### config.mk
export PLATFORM = asap7
export DESIGN_NAME = mcu_reg_timer
export DESIGN_NICKNAME = d
export VERILOG_FILES = /design/src/rtl/mcu_reg_timer_pkg.sv /design/src/rtl/mcu_pwm_timer.sv /design/src/rtl/mcu_reg_timer.sv
export SDC_FILE = /design/constraint.sdc
export NUM_CORES = 1
export LEC_CHECK = 0
export ABC_AREA = 1
export ABC_CLOCK_PERIOD_IN_PS = 600
export BUFFER_PORTS_ARGS = -buffer_cell BUFx2_ASAP7_75t_R
export CAP_MARGIN = 20
export CORE_MARGIN = 1
export CORE_UTILIZATION = 49
export CORNER = WC
export DETAILED_ROUTE_END_ITERATION = 10
export PLACE_DENSITY = 0.7
export SYNTH_ARGS = -nofsm -noshare
export SYNTH_HDL_FRONTEND = slang
export SYNTH_SLANG_ARGS = --single-unit
### constraint.sdc
# times in ps, capacitances in fF
create_clock -name clk -period 600 [get_ports clk]
set_clock_uncertainty 5 [all_clocks]
set_input_delay 60 -clock clk [delete_from_list [all_inputs] [get_ports clk]]
set_output_delay 60 -clock clk [all_outputs]
set_load 2 [all_outputs]
### src/rtl/mcu_reg_timer_pkg.sv
// Shared definitions for the MCU register bank / PWM timer slice.
package mcu_reg_timer_pkg;

    // Register map (4-bit bus address space; 0x8-0xF decode to nothing)
    localparam logic [3:0] REG_CTRL     = 4'h0;
    localparam logic [3:0] REG_CMD      = 4'h1;
    localparam logic [3:0] REG_PERIOD_L = 4'h2;
    localparam logic [3:0] REG_PERIOD_H = 4'h3;
    localparam logic [3:0] REG_DUTY_L   = 4'h4;
    localparam logic [3:0] REG_DUTY_H   = 4'h5;
    localparam logic [3:0] REG_PRESCALE = 4'h6;
    localparam logic [3:0] REG_GPO      = 4'h7;

    // CTRL bit positions
    localparam int CTRL_AUTO_RELOAD = 0;
    localparam int CTRL_PWM_EN      = 1;
    localparam int CTRL_IRQ_EN      = 2;

    // CMD bit positions (write-only strobes)
    localparam int CMD_START   = 0;
    localparam int CMD_STOP    = 1;
    localparam int CMD_IRQ_CLR = 2;

    typedef enum logic [1:0] {
        IDLE = 2'd0,
        RUN  = 2'd1,
        DONE = 2'd2
    } tmr_state_e;

endpackage

### src/rtl/mcu_pwm_timer.sv
// Prescaled interval/PWM timer: FSM, prescaler, counter, active period/duty
// registers and the PWM compare. irq_set is a one-cycle pulse on the final
// tick of a period; the sticky flag lives in the register bank.
module mcu_pwm_timer
    import mcu_reg_timer_pkg::*;
#(
    parameter int TW = 16,
    parameter int PW = 8
) (
    input  logic          clk,
    input  logic          rst_n,
    input  logic [TW-1:0] period_shadow,
    input  logic [TW-1:0] duty_shadow,
    input  logic [PW-1:0] prescale,
    input  logic          auto_reload,
    input  logic          pwm_en,
    input  logic          start,
    input  logic          stop,
    output logic          tmr_busy,
    output logic          pwm_out,
    output logic          irq_set
);

    tmr_state_e    state;
    logic [TW-1:0] cnt;
    logic [PW-1:0] presc_cnt;
    logic [TW-1:0] period_active;
    logic [TW-1:0] duty_active;

    logic tick;
    logic last_tick;
    logic do_start;

    // >= rather than == so a PRESCALE lowered mid-run below presc_cnt
    // still ticks on the next clock instead of wrapping through 2^PW.
    assign tick      = (state == RUN) && (presc_cnt >= prescale);
    assign last_tick = tick && (cnt == period_active - TW'(1));
    // stop beats start; a zero period can never start the timer
    assign do_start  = start && !stop && (period_shadow != '0);
    assign irq_set   = last_tick;

    // Timer FSM with counter, prescaler and registered busy/pwm outputs
    always_ff @(posedge clk or negedge rst_n) begin
        if (!rst_n) begin
            state         <= IDLE;
            cnt           <= '0;
            presc_cnt     <= '0;
            period_active <= '0;
            duty_active   <= '0;
            tmr_busy      <= 1'b0;
            pwm_out       <= 1'b0;
        end else begin
            pwm_out <= pwm_en && (state == RUN) && (cnt < duty_active);
            case (state)
                IDLE, DONE: begin
                    if (stop) begin
                        state    <= IDLE;
                        tmr_busy <= 1'b0;
                    end else if (do_start) begin
                        state         <= RUN;
                        tmr_busy      <= 1'b1;
                        cnt           <= '0;
                        presc_cnt     <= '0;
                        period_active <= period_shadow;
                        duty_active   <= duty_shadow;
                    end
                end
                RUN: begin
                    if (stop) begin
                        // counters deliberately hold their values
                        state    <= IDLE;
                        tmr_busy <= 1'b0;
                    end else if (do_start) begin
                        cnt           <= '0;
                        presc_cnt     <= '0;
                        period_active <= period_shadow;
                        duty_active   <= duty_shadow;
                    end else if (tick) begin
                        presc_cnt <= '0;
                        if (last_tick) begin
                            if (auto_reload) begin
                                cnt           <= '0;
                                period_active <= period_shadow;
                                duty_active   <= duty_shadow;
                            end else begin
                                state    <= DONE;
                                tmr_busy <= 1'b0;
                            end
                        end else begin
                            cnt <= cnt + TW'(1);
                        end
                    end else begin
                        presc_cnt <= presc_cnt + PW'(1);
                    end
                end
                default: begin
                    state    <= IDLE;
                    tmr_busy <= 1'b0;
                end
            endcase
        end
    end

endmodule

### src/rtl/mcu_reg_timer.sv
// Register bank fed by the bus capture stage: address decode, CTRL,
// staged/shadow period and duty, PRESCALE, GPO and the sticky irq flag.
// The timer itself lives in mcu_pwm_timer.
module mcu_reg_timer
    import mcu_reg_timer_pkg::*;
#(
    parameter int ADDR_W = 4,
    parameter int DATA_W = 8
) (
    input  logic              clk,
    input  logic              rst_n,
    input  logic              wr_pulse,
    input  logic [ADDR_W-1:0] wr_addr,
    input  logic [DATA_W-1:0] wr_data,
    output logic [DATA_W-1:0] gpo,
    output logic              pwm_out,
    output logic              tmr_busy,
    output logic              tmr_irq
);

    localparam int TW = 2 * DATA_W;

    logic [2:0]        ctrl_q;
    logic [DATA_W-1:0] period_l_stage;
    logic [DATA_W-1:0] duty_l_stage;
    logic [TW-1:0]     period_shadow;
    logic [TW-1:0]     duty_shadow;
    logic [DATA_W-1:0] prescale_q;
    logic              irq_flag;

    logic wr_ctrl, wr_cmd, wr_per_l, wr_per_h, wr_duty_l, wr_duty_h, wr_presc, wr_gpo;
    logic cmd_start, cmd_stop, cmd_irq_clr;
    logic irq_set;
    logic irq_flag_nxt;
    logic irq_en_nxt;

    // Full-width address compare so 0x8-0xF alias nothing
    assign wr_ctrl   = wr_pulse && (wr_addr == ADDR_W'(REG_CTRL));
    assign wr_cmd    = wr_pulse && (wr_addr == ADDR_W'(REG_CMD));
    assign wr_per_l  = wr_pulse && (wr_addr == ADDR_W'(REG_PERIOD_L));
    assign wr_per_h  = wr_pulse && (wr_addr == ADDR_W'(REG_PERIOD_H));
    assign wr_duty_l = wr_pulse && (wr_addr == ADDR_W'(REG_DUTY_L));
    assign wr_duty_h = wr_pulse && (wr_addr == ADDR_W'(REG_DUTY_H));
    assign wr_presc  = wr_pulse && (wr_addr == ADDR_W'(REG_PRESCALE));
    assign wr_gpo    = wr_pulse && (wr_addr == ADDR_W'(REG_GPO));

    // CMD is never stored; its bits are strobes for this cycle only
    assign cmd_start   = wr_cmd && wr_data[CMD_START];
    assign cmd_stop    = wr_cmd && wr_data[CMD_STOP];
    assign cmd_irq_clr = wr_cmd && wr_data[CMD_IRQ_CLR];

    // Set beats clear when both land in the same cycle
    assign irq_flag_nxt = irq_set ? 1'b1 : (cmd_irq_clr ? 1'b0 : irq_flag);
    assign irq_en_nxt   = wr_ctrl ? wr_data[CTRL_IRQ_EN] : ctrl_q[CTRL_IRQ_EN];

    // Control, staging/shadow and GPO registers
    always_ff @(posedge clk or negedge rst_n) begin
        if (!rst_n) begin
            ctrl_q         <= '0;
            period_l_stage <= '0;
            duty_l_stage   <= '0;
            period_shadow  <= '0;
            duty_shadow    <= '0;
            prescale_q     <= '0;
            gpo            <= '0;
        end else begin
            if (wr_ctrl)   ctrl_q         <= wr_data[2:0];
            if (wr_per_l)  period_l_stage <= wr_data;
            if (wr_per_h)  period_shadow  <= {wr_data, period_l_stage};
            if (wr_duty_l) duty_l_stage   <= wr_data;
            if (wr_duty_h) duty_shadow    <= {wr_data, duty_l_stage};
            if (wr_presc)  prescale_q     <= wr_data;
            if (wr_gpo)    gpo            <= wr_data;
        end
    end

    // Sticky irq flag and its registered, enable-gated output
    always_ff @(posedge clk or negedge rst_n) begin
        if (!rst_n) begin
            irq_flag <= 1'b0;
            tmr_irq  <= 1'b0;
        end else begin
            irq_flag <= irq_flag_nxt;
            tmr_irq  <= irq_flag_nxt && irq_en_nxt;
        end
    end

    mcu_pwm_timer #(
        .TW (TW),
        .PW (DATA_W)
    ) u_timer (
        .clk           (clk),
        .rst_n         (rst_n),
        .period_shadow (period_shadow),
        .duty_shadow   (duty_shadow),
        .prescale      (prescale_q),
        .auto_reload   (ctrl_q[CTRL_AUTO_RELOAD]),
        .pwm_en        (ctrl_q[CTRL_PWM_EN]),
        .start         (cmd_start),
        .stop          (cmd_stop),
        .tmr_busy      (tmr_busy),
        .pwm_out       (pwm_out),
        .irq_set       (irq_set)
    );

endmodule

## Yosys cells after proc, flatten, opt, wreduce, memory -nomap -nowiden

Index checks and enable logic that the tools add are counted.

- Register bits after elaboration: 129
- Bits in latches: 0
- RAM bits: 0
- ROM bits: 0
- Input bits: 15
- Output and inout bits: 11
- Word-level logic and storage cells: 120
- Memories: 0

- Add/subtract/negate cells: 3
- Multipliers: 0
- Div/mod/pow operators: 0
- Magnitude comparators: 2
- Equal/unequal tests: 22
- Shifts and indexed selects: 0
- Multiplexer cells: 49
- Bitwise gates (word level): 0
- Reduce and logical (&&, ||, !) cells: 28

Operators with widths:

| cell | number |
|---|---|
| $mux 16 | 21 |
| $pmux 16 s2 | 3 |
| $mux 8 | 5 |
| $logic_and 1x1->1 | 18 |
| $add 16x1->16 const B | 1 |
| $eq 16x16->1 | 1 |
| $eq 4x3->1 const B | 4 |
| $lt 16x16->1 | 1 |
| $pmux 8 s2 | 1 |
| $reduce_bool 16->1 | 1 |
| $sub 16x1->16 const B | 1 |
| $ne 3x2->1 const B | 5 |
| $mux 2 | 7 |
| $mux 1 | 10 |
| $ne 3x1->1 const B | 3 |
| $add 8x1->8 const B | 1 |
| $eq 4x2->1 const B | 2 |
| $ge 8x8->1 | 1 |
| $reduce_and 7->1 | 1 |
| $reduce_and 6->1 | 1 |
| $reduce_and 5->1 | 1 |
| $eq 4x1->1 const B | 1 |
| $logic_not 4->1 | 1 |
| $ne 2x2->1 const B | 2 |
| other kinds (11) | 11 |

## Logic depth before layout (Yosys ltp)

Gate-level depths: netlist of the first run.

- Depth after elaboration: 9
- Gate-level depth with buffers: 16
- Depth with buffers taken out: 13

## Modules after synthesis

Synthesis of the first run repeated with hierarchy kept, for this count alone.

- Cells, all modules: 894
- Area total of the unflattened synthesis: 124.382 um2

Modules (own cells, without submodules):

| module | instances | cells an instance | area an instance (um2) | seq. area each (um2) |
|---|---|---|---|---|
| mcu_pwm_timer | 1 | 586 | 76.997 | 22.366 |
| mcu_reg_timer | 1 | 308 | 47.385 | 26.157 |

## Worst setup path before layout of the first run

OpenSTA, ideal clock, no wires.

- Path kind: flip-flop to flip-flop
- Start: reg u_timer.period_active[1]
- End: reg u_timer.period_active[14]
- Library setup time: 39.0 ps
- Arrival time: 570.0 ps
- Slack: -14.1 ps
- Cell stages (with the launch flop): 15
- Path through: DFFASRHQNx1 > NAND2x2 > NOR2x2 > NAND2x2 > NOR3x1 > NAND2x1 > NAND2x1 > XOR2x1 > NAND2x2 > INVx2 > AOI21x1 > BUFx6f > BUFx12f > OAI21x1 > OAI21x1

- Word-level cells in the longest chain between the ends: 5

Ends and longest elaborated chain:

| item | RTL line | source |
|---|---|---|
| start: declaration | mcu_pwm_timer.sv:27 | `logic [TW-1:0] period_active;` |
| start signal: assignment | mcu_pwm_timer.sv:64 | `period_active <= period_shadow;` |
| start signal: assignment | mcu_pwm_timer.sv:76 | `period_active <= period_shadow;` |
| start signal: assignment | mcu_pwm_timer.sv:83 | `period_active <= period_shadow;` |
| $sub 16x1->16 | mcu_pwm_timer.sv:37 | `assign last_tick = tick && (cnt == period_active - TW'(1));` |
| $eq 16x16->1 | mcu_pwm_timer.sv:37 |  |
| $logic_and 1x1->1 | mcu_pwm_timer.sv:37 |  |
| $ne 3x2->1 (no source line) | -- |  |
| $reduce_and 7->1 (no source line) | -- |  |

Every way passes these cells.
A chain may end at the register's enable or synchronous reset.

## Final worst setup path of the first run

- Start: reg u_timer.period_active[5]
- End: reg u_timer.duty_active[13]

- Word-level cells in the longest chain between the ends: 5

Ends and longest elaborated chain:

| item | RTL line | source |
|---|---|---|
| $sub 16x1->16 | mcu_pwm_timer.sv:37 |  |
| $eq 16x16->1 | mcu_pwm_timer.sv:37 |  |
| $logic_and 1x1->1 | mcu_pwm_timer.sv:37 |  |
| $ne 3x2->1 (no source line) | -- |  |
| $reduce_and 7->1 (no source line) | -- |  |
| end signal: assignment | mcu_pwm_timer.sv:65 | `duty_active <= duty_shadow;` |
| end signal: assignment | mcu_pwm_timer.sv:77 | `duty_active <= duty_shadow;` |
| end signal: assignment | mcu_pwm_timer.sv:84 | `duty_active <= duty_shadow;` |
| end: declaration | mcu_pwm_timer.sv:28 | `logic [TW-1:0] duty_active;` |

Every way passes these cells.

==> results of run 1 <==
-- worst max-delay path by stage --
stage | slack, ps | cells after the start | to
floorplan | -14 | 14 | u_timer.period_active[14]
global placement | 11 | 12 | u_timer.cnt[12]
detailed placement | 9 | 12 | u_timer.cnt[12]
CTS | 5 | 12 | u_timer.cnt[12]
global route | -3 | 14 | u_timer.duty_active[12]
finish | 22 | 12 | u_timer.duty_active[13]
-- metrics by stage --
| stage | setup WS (ps) | cell area (µm²) | cells | setup TNS (ps) |
|---|---|---|---|---|
| after CTS | 4.59 | 128 | 1103 | 0 |
| final | 22.1 | 129 | 1108 | 0 |
| after global routing | -2.80 | 129 | 1108 | -5.99 |
| after floorplan | -13.5 | 116 | 911 | -298 |
| after global placement | 11.0 | 122 | 1056 | 0 |
| after detailed placement | 9.28 | 122 | 1056 | 0 |
-- synthesized netlist by cell type (all sizes together) --
cell	n
AO22	3
MAJ	1
OA211	3
OAI22	1
OA21	24
OR5	1
AND4	6
OAI21	95
AO21	60
AOI21	12
NOR2	90
OR2	1
OR3	11
BUF	35
AOI22	7
NAND2	94
NAND3	17
NOR3	6
TIEHI	1
XOR2	30
AO31	1
XNOR2	11
INV	126
AND3	12
DFFASRHQN	128
AND2	6
OR4	2
-- power breakdown --
group | switching, mW | internal [mW] | total, mW
combinational | 0.206 | 0.158 | 0.365
sequential | 0.0471 | 0.247 | 0.294
clock | 0.0910 | 0.108 | 0.199
-- layer usage --
layer	global-route usage	vias up
M6	0	0
M7	0	-
M1	-	2760
M2	0.239	4003
M5	0.0186	0
M3	0.171	347
M4	0.0263	29
-- repair_timing --
action                                  4_1_cts  5_1_grt
endpoints found under the hold margin        84       13
hold buffers                                 16        2
endpoints found under the setup margin        0       49
setup buffers                                 0        3
-- worst max-delay path: cells and delay by family, from the launching register on --
kind,cells,cell delay (ps)
compound gates,3,69
xor+xnor,1,51
buf+inv,2,71
flops,1,115
simple gates,6,223
-- layout make-up --
| class | instances | area, µm² |
|---|---|---|
| fillers | 1156 | 94.1 |
| inverters | 126 | 5.55 |
| clock inverters | 13 | 1.69 |
| well taps | 110 | 3.21 |
| multi-input cells | 494 | 53.3 |
| flip-flops and latches | 128 | 48.5 |
| clock buffers | 18 | 3.57 |
| repair buffers | 91 | 7.44 |
| tie cells | 128 | 5.60 |
-- cells by family (layout without fill, tap and decap cells) --
group           count (synthesis)  count (layout)  share of synthesized area
flops                         128             128                      0.438
buf+inv                       161             248                     0.0821
compound gates                206             206                      0.201
fa+ha+maj                       1               1                    0.00118
xor+xnor                       41              41                     0.0595
simple gates                  246             246                      0.218
other cells                     1             128                   0.000395
-- state kept, by name, indices dropped and copies added, names as in the netlist --
signal / flops
duty_shadow: 16
period_shadow: 16
u_timer.cnt: 16
u_timer.duty_active: 16
u_timer.period_active: 16
duty_l_stage: 8
gpo: 8
period_l_stage: 8
prescale_q: 8
u_timer.presc_cnt: 8
ctrl_q: 3
irq_flag: 1
tmr_irq: 1
u_timer.pwm_out: 1
u_timer.state: 1
u_timer.tmr_busy: 1
==> flow_summary.json, run 1 <==
{
  "rr_startpoint": "u_timer.period_active[5]",
  "cts.reportedPaths.clkPinSlew_ps": 25,
  "wl_m2_um": 857,
  "dieArea_um2": 290,
  "crit_slowest_cell": "DFFASRHQNx1",
  "wl_m4_um": 181,
  "ys_types": 38,
  "status": "finished clean",
  "min_period_over_period": 0.963,
  "clk_latency_ps": 126,
  "leakagePower_nw": 1180,
  "hold_ws_ps": 6.79,
  "required_ps": 681,
  "grt-ovfl-total": 0,
  "die_w_um": 17.0,
  "portBuffers": 25,
  "cp_max_fo": 11,
  "path_cells": "NAND2x1 -> NOR3x1 -> NAND2x1 -> XOR2x2 -> NAND3x1 -> NOR2x1 -> NAND2x2 -> INVx2 -> AOI21x1 -> BUFx5 -> OAI21x1 -> OAI21x1",
  "synth_warnings": 1,
  "postSynthAreaPerCell_um2": 0.141,
  "dp_hpwl_um": 1550,
  "rr_endpoint": "u_timer.duty_active[13]",
  "setup_viol": 0,
  "startpoint_type": "flip-flop",
  "cellPowerDensity_nw_per_um2": 6660,
  "whs_endpoint": "period_l_stage[2]",
  "wl_m3_um": 1020,
  "track_usage": 0.0922,
  "grt_pass1_wl_um": 3330,
  "synth.largest_area_cell": "DFFASRHQNx1",
  "via_per_inst": 6.44,
  "core_area_um2": 223,
  "clkSinkCount": 128,
  "period_minus_slack_ps": 578,
  "cts-buffers-inserted": 17,
  "gp_congestion": 0.585,
  "synth_top_area_frac": 0.438,
  "rsz0062_at_grt": "true",
  "maxCapViolations": 0,
  "critical_path_class": "reg -> reg",
  "grt_pass1_vias": 6260,
  "ys_seq_elements": 128,
  "die_h_um": 17.0,
  "ff2ff_path_depth": 12,
  "start_util": 0.497,
  "vdd_ir_drop_max_mv": 2.29,
  "highest_layer": "M5",
  "hold_viol_final": 0,
  "synthTopCellsByArea": "DFFASRHQNx1, OAI21x1, NAND2x1, NOR2x1, INVx1",
  "syn_inst": 784,
  "power_mw": 0.858,
  "cts_root_buffer": "BUFx4",
  "nets": 1001,
  "layout.cells.most_common_list": "DFFASRHQNx1, TIEHIx1, INVx1",
  "firstDrtPassIters": 4,
  "yosysSeqAreaShare": 0.438,
  "clock_path_buffers": 2,
  "ant_nets": 0,
  "layout-drive-gt1-share": 0.214,
  "slew_headroom": 0.324,
  "final_core_util": 0.578,
  "htree_levels": 4,
  "crit_path_max_incr_delay_ps": 115,
  "pin_count": 26,
  "vias": 7139,
  "critPathLaunch": "u_timer.period_active[5]",
  "grt_start_max_net_pins": 53,
  "cts_tree": "done",
  "max_freq_ghz": 1.73,
  "r2r_slack_ps": 22,
  "drc": 0,
  "cp.arrival_ps": 659,
  "worstHoldPathType": "in -> reg",
  "wl_per_cell_um": 1.88,
  "tightest_slew_ps": 216,
  "whs_path_depth": 3,
  "drtIter0Drc": 168,
  "std_cell_rows": 55,
  "syn_area_um2": 111,
  "drt-total-wl_um": 2090,
  "endpoint_kind": "flip-flop",
  "syn2layout_area_growth_pct": 16.3,
  "diodes": 0,
  "worstHoldStart": "wr_data[2]",
  "slew_violations": 0
}
Note: power is estimated with default switching activity, not from simulation.
==> run 2: changes to the inputs <==
--- a/config.mk
+++ b/config.mk
@@ -5,11 +5,10 @@
 export SDC_FILE = /design/constraint.sdc
 export NUM_CORES = 1
 export LEC_CHECK = 0
-export ABC_AREA = 1
 export ABC_CLOCK_PERIOD_IN_PS = 600
 export BUFFER_PORTS_ARGS = -buffer_cell BUFx2_ASAP7_75t_R
 export CAP_MARGIN = 20
-export CORE_MARGIN = 1
+export CORE_MARGIN = 0.75
 export CORE_UTILIZATION = 49
 export CORNER = WC
 export DETAILED_ROUTE_END_ITERATION = 10
==> flow_summary.json, run 2 <==
{
  "status": "finished, violations left",
  "violations": "setup timing",
  "hold_ws_ps": 4.02,
  "clkSinkCount": 128,
  "place_ws_ps": -10.6,
  "cts-buffers-inserted": 17,
  "path_cells": "AND5x2 -> AND5x1 -> XNOR2x2 -> OR4x1 -> OR5x1 -> BUFx6f -> AOI21x1 -> BUFx6f -> OA21x2",
  "layout.cells.most_common_list": "DFFASRHQNx1, TIEHIx1, INVx1",
  "leakagePower_nw": 1220,
  "synth_most_common_cell": "DFFASRHQNx1",
  "hold_viol_final": 0,
  "ys_seq_elements": 128,
  "worstHoldPathType": "in -> reg",
  "yosysSeqAreaShare": 0.451,
  "synth.largest_area_cell": "DFFASRHQNx1",
  "syn_inst": 716,
  "grt_pass1_wl_um": 3250,
  "tightest_slew_ps": 250,
  "min_period_over_period": 1.03,
  "rsz0062_at_grt": "true",
  "max_freq_ghz": 1.62,
  "wl_m4_um": 174,
  "synthTopCellsByArea": "DFFASRHQNx1, AO211x2, OA21x2, INVx1, NAND2x1",
  "drc": 0,
  "startpoint_type": "flip-flop",
  "grt_pass1_vias": 6451,
  "firstDrtPassIters": 3,
  "nets": 935,
  "tns_ps": -564,
  "cp.arrival_ps": 704,
  "crit_slowest_cell": "DFFASRHQNx1",
  "synth_warnings": 1,
  "grt-ovfl-total": 0,
  "dp_hpwl_um": 1440,
  "crit_path_max_incr_delay_ps": 92,
  "layout-drive-gt1-share": 0.359,
  "ys_types": 40,
  "nFillCells": 1119,
  "core_area_um2": 216,
  "finalInstanceArea_um2": 127,
  "grt_start_max_net_pins": 65,
  "period_minus_slack_ps": 618,
  "gp_congestion": 0.550,
  "std_cell_rows": 54,
  "maxCapViolations": 0,
  "drt-total-wl_um": 2010,
  "postSynthAreaPerCell_um2": 0.150,
  "crit_top_cell": "BUFx6f",
  "wl_m3_um": 991,
  "wl_per_cell_um": 1.93,
  "clk_latency_ps": 125,
  "cts_root_buffer": "BUFx4",
  "cts.reportedPaths.clkPinSlew_ps": 24,
  "vdd_ir_drop_max_mv": 1.98,
  "synth_ff_type": "DFFASRHQNx1",
  "cp_max_fo": 16,
  "required_ps": 686,
  "diodes": 0,
  "cellPowerDensity_nw_per_um2": 5930,
  "die_h_um": 16.3,
  "wl_m2_um": 808,
  "die_w_um": 16.3,
  "drtIter0Drc": 202,
  "htree_levels": 4,
  "slew_headroom": 0.217,
  "power_mw": 0.754,
  "clock_path_buffers": 2,
  "via_per_inst": 6.83,
  "pin_count": 26,
  "dieArea_um2": 266,
  "cts_tree": "done",
  "async_flop_share": 1.00,
  "slew_violations": 0,
  "track_usage": 0.0969,
  "start_util": 0.499,
  "setup_ws_ps": -17.7,
  "critical_path_class": "reg -> reg",
  "vias": 7112,
  "synth_top_area_frac": 0.451,
  "post_dp_cell_area_um2": 119,
  "portBuffers": 25,
  "setup_viol": 48,
  "syn_area_um2": 108,
  "synth_common_cells": "DFFASRHQNx1, INVx1, OA21x2, NAND2x1, AO21x1",
  "syn2layout_area_growth_pct": 18.0,
  "endpoint_kind": "flip-flop",
  "ant_nets": 0
}
## run 2: cell types whose count changed after synthesis, moves of 23 or more
cell and delta:
OAI21x1 -91, NOR2x1 -50, OA21x2 +49, AO211x2 +36, NAND2x1 -36, AND2x2 +32, XOR2x2 -23
## run 2: cell families (layout without fill, tap and decap cells)
kind of cell / count (synthesis) / count (layout) / synth area share
other: 1 / 128 / 0.000406
and+or+nand+nor: 214 / 214 / 0.185
AOI/OAI and AO/OA: 190 / 190 / 0.234
DFF: 128 / 128 / 0.451
adders and majority gates: 6 / 6 / 0.00731
buffers and inverters: 145 / 235 / 0.0746
xor gates and xnor gates: 32 / 32 / 0.0482
## run 2: repair_timing
item / CTS / global route
hold buffers: 12 / 3
pin swaps: 2 / 3
endpoints found under the hold margin: 99 / 6
setup buffers: 1 / 1
setup endpoints to repair: 48 / 51
## run 2: critical path: cells and delay by family (launching register included)
family,cells,cell delay [ps]
and+or+nand+nor,4,275
DFF,1,92
buffers and inverters,2,80
AOI/OAI and AO/OA,2,68
xor gates and xnor gates,1,55
## run 2: routing by layer
layer | vias to the layer above | share of wire | track usage
M1 | 2712 | - | -
M4 | 36 | 0.087 | 0.0222
M2 | 4002 | 0.40 | 0.239
M7 | - | 0 | 0
M6 | 0 | 0 | 0
M3 | 362 | 0.49 | 0.193
M5 | 0 | 0.015 | 0.0216
## run 2: stage by stage
stage | utilization | cells
global route | 0.589 | 1041
global placement | 0.554 | 992
CTS | 0.588 | 1037
detailed placement | 0.554 | 992
floorplan | - | 843
finish | 0.589 | 1041
## run 2: layout make-up
type | instances | area, µm² | share of cell area
sequential | 128 | 48.5 | 0.382
tap | 108 | 3.15 | 0.0248
inverter | 107 | 4.68 | 0.0368
tie | 128 | 5.60 | 0.0441
multi-input combinational | 442 | 51.1 | 0.402
clock inverter | 13 | 2.45 | 0.0193
clock buffer | 19 | 3.75 | 0.0295
timing repair buffer | 96 | 7.86 | 0.0618
## run 2: power breakdown
group | switching, mW | internal [mW] | total, mW
logic | 0.121 | 0.139 | 0.261
clock network | 0.0950 | 0.113 | 0.209
registers | 0.0344 | 0.250 | 0.284
## run 2: path summary, 6_finish.rpt
kind	startpoint	endpoint	slack, ps	depth (start not counted)
max	u_timer.period_active[4]	u_timer.duty_active[8]	-18	9
min	wr_data[3]	period_l_stage[3]	4	3
max reg2reg	u_timer.period_active[4]	u_timer.duty_active[8]	-18	9
min reg2reg	irq_flag	irq_flag	75	1
max in group asynchronous	rst_n	u_timer.presc_cnt[1]	508	4
min in group asynchronous	rst_n	irq_flag	22	4
==> run 3: changes to the inputs <==
--- a/config.mk
+++ b/config.mk
@@ -5,14 +5,14 @@
 export SDC_FILE = /design/constraint.sdc
 export NUM_CORES = 1
 export LEC_CHECK = 0
-export ABC_CLOCK_PERIOD_IN_PS = 600
+export ABC_CLOCK_PERIOD_IN_PS = 570
 export BUFFER_PORTS_ARGS = -buffer_cell BUFx2_ASAP7_75t_R
 export CAP_MARGIN = 20
 export CORE_MARGIN = 0.75
 export CORE_UTILIZATION = 49
 export CORNER = WC
 export DETAILED_ROUTE_END_ITERATION = 10
-export PLACE_DENSITY = 0.7
+export PLACE_DENSITY = 0.68
 export SYNTH_ARGS = -nofsm -noshare
 export SYNTH_HDL_FRONTEND = slang
 export SYNTH_SLANG_ARGS = --single-unit
==> constraint.sdc (replaced) <==
# times in ps, capacitances in fF
create_clock -name clk -period 570 [get_ports clk]
set_clock_uncertainty 5 [all_clocks]
set_input_delay 57 -clock clk [delete_from_list [all_inputs] [get_ports clk]]
set_output_delay 57 -clock clk [all_outputs]
set_load 2 [all_outputs]
==> flow_summary.json, run 3 (same netlist as run 2, synthesis figures left out) <==
{
  "grt_start_max_net_pins": 61,
  "netSwitchingFraction": 0.330,
  "core_area_um2": 216,
  "worstHoldPathType": "in -> reg",
  "startpoint_type": "flip-flop",
  "die_h_um": 16.3,
  "leakagePower_nw": 1250,
  "instances_no_fill": 1055,
  "drtIter0Drc": 192,
  "grt-ovfl-total": 0,
  "critical_path_class": "reg -> reg",
  "cts-buffers-inserted": 17,
  "tns_ps": -2241,
  "track_usage": 0.0971,
  "portBuffers": 25,
  "finalInstanceArea_um2": 128,
  "wl_m4_um": 158,
  "nets": 949,
  "die_w_um": 16.3,
  "drc": 0,
  "period_minus_slack_ps": 620,
  "maxCapViolations": 0,
  "dp_cells": 1005,
  "ff_latch_area_um2": 48.5,
  "htree_levels": 4,
  "endpoint_kind": "flip-flop",
  "whs_path_depth": 3,
  "clock_path_buffers": 2,
  "clkSinkCount": 128,
  "multi_input_area_um2": 51.1,
  "wl_per_cell_um": 1.92,
  "std_cell_rows": 54,
  "seqPwrFrac": 0.372,
  "p_int_mw": 0.534,
  "via_per_inst": 6.89,
  "hold_viol_final": 0,
  "grt_pass1_vias": 6732,
  "dieArea_um2": 266,
  "cp.arrival_ps": 704,
  "max_freq_ghz": 1.61,
  "pin_count": 26,
  "min_period_over_period": 1.09,
  "firstDrtPassIters": 3,
  "syn2layout_area_growth_pct": 19.1,
  "layout.cells.most_common_list": "DFFASRHQNx1, TIEHIx1, INVx1",
  "p_comb_frac": 0.354,
  "drt-total-wl_um": 2030,
  "post_dp_cell_area_um2": 120,
  "setup_viol": 52,
  "gp_congestion": 0.566,
  "vdd_ir_drop_max_mv": 2.16,
  "dp_hpwl_um": 1510,
  "wl_m2_um": 771,
  "r2r_slack_ps": -50,
  "cp_max_fo": 16,
  "ant_nets": 0,
  "slew_violations": 0,
  "cts.reportedPaths.clkPinSlew_ps": 26,
  "slew_headroom": 0.325,
  "start_util": 0.499,
  "required_ps": 655,
  "rr_startpoint": "u_timer.period_active[3]",
  "clk_latency_ps": 128,
  "vias": 7268,
  "tightest_slew_ps": 216,
  "setup_ws_ps": -49.9,
  "status": "finished, violations left",
  "violations": "setup timing",
  "grt_pass1_wl_um": 3310,
  "layout-drive-gt1-share": 0.369,
  "wl_m3_um": 1060,
  "cts_tree": "done",
  "final_core_util": 0.594,
  "diodes": 0,
  "cellPowerDensity_nw_per_um2": 6230,
  "whs_endpoint": "prescale_q[7]",
  "worstHoldStart": "wr_data[7]",
  "clkPwrFrac": 0.274,
  "rr_endpoint": "u_timer.duty_active[5]",
  "nFillCells": 1074,
  "ff2ff_path_depth": 10,
  "cts_root_buffer": "BUFx4",
  "rsz0062_at_grt": "true",
  "p_sw_mw": 0.263,
  "power_mw": 0.799
}
==> run 3: layout make-up <==
class                   count  share of cell area
clock buffers              19              0.0294
clock inverters            13              0.0175
inverters                 107              0.0365
multi-input cells         442               0.398
flip-flops and latches    128               0.378
well taps                 108              0.0246
tie cells                 128              0.0437
repair buffers            110              0.0717
==> run 3: per-layer routing <==
layer / global-route usage / vias to the layer above / part of all wire
M7: 0 / - / 0
M6: 0 / 0 / 0
M2: 0.228 / 4109 / 0.38
M4: 0.0182 / 27 / 0.078
M5: 0.0218 / 0 / 0.016
M1: - / 2739 / -
M3: 0.206 / 393 / 0.52
==> run 3: through the flow <==
step / worst slack [ps] / hold WS [ps]
after global routing: -58.0 / 0.484
after global placement: -34.4 / 73.9
after CTS: -40.1 / 0.986
final: -49.9 / 4.02
after floorplan: -62.5 / 23.8
after detailed placement: -42.4 / 74.5
==> run 3: worst max path at each step <==
stage | startpoint | end | depth (start not counted)
floorplan | u_timer.period_active[1] | u_timer.cnt[11] | 9
CTS | u_timer.period_active[3] | u_timer.period_active[12] | 10
finish | u_timer.period_active[3] | u_timer.duty_active[5] | 10
detailed placement | u_timer.period_active[3] | u_timer.cnt[10] | 10
global placement | u_timer.period_active[3] | u_timer.duty_active[3] | 10
global route | u_timer.period_active[3] | u_timer.duty_active[5] | 10
==> run 3: what timing repair did <==
| item | CTS | global route |
|---|---|---|
| cloned | 0 | 0 |
| hold buffers | 13 | 2 |
| setup buffers | 2 | 1 |
| endpoints found under the setup margin | 52 | 52 |
| hold endpoints to repair | 93 | 7 |
| pin swaps | 3 | 2 |
==> run 3: critical path, cell delays in order, from the launching register on <==
cell,delay [ps]
DFFASRHQNx1,97
BUFx3,42
XNOR2x1,34
OR4x1,60
OA211x2,58
OR4x1,59
OR5x1,72
BUFx6f,38
AOI21x1,32
BUFx6f,43
OA21x2,36
==> run 3: power by group through the flow <==
stage               clock [mW]  sequential [mW]  combinational (mW)
finish                   0.219            0.298               0.282
global route             0.229            0.302               0.297
CTS                      0.220            0.298               0.282
detailed placement           0            0.301               0.278
global placement             0            0.300               0.274
floorplan                    0            0.306               0.216
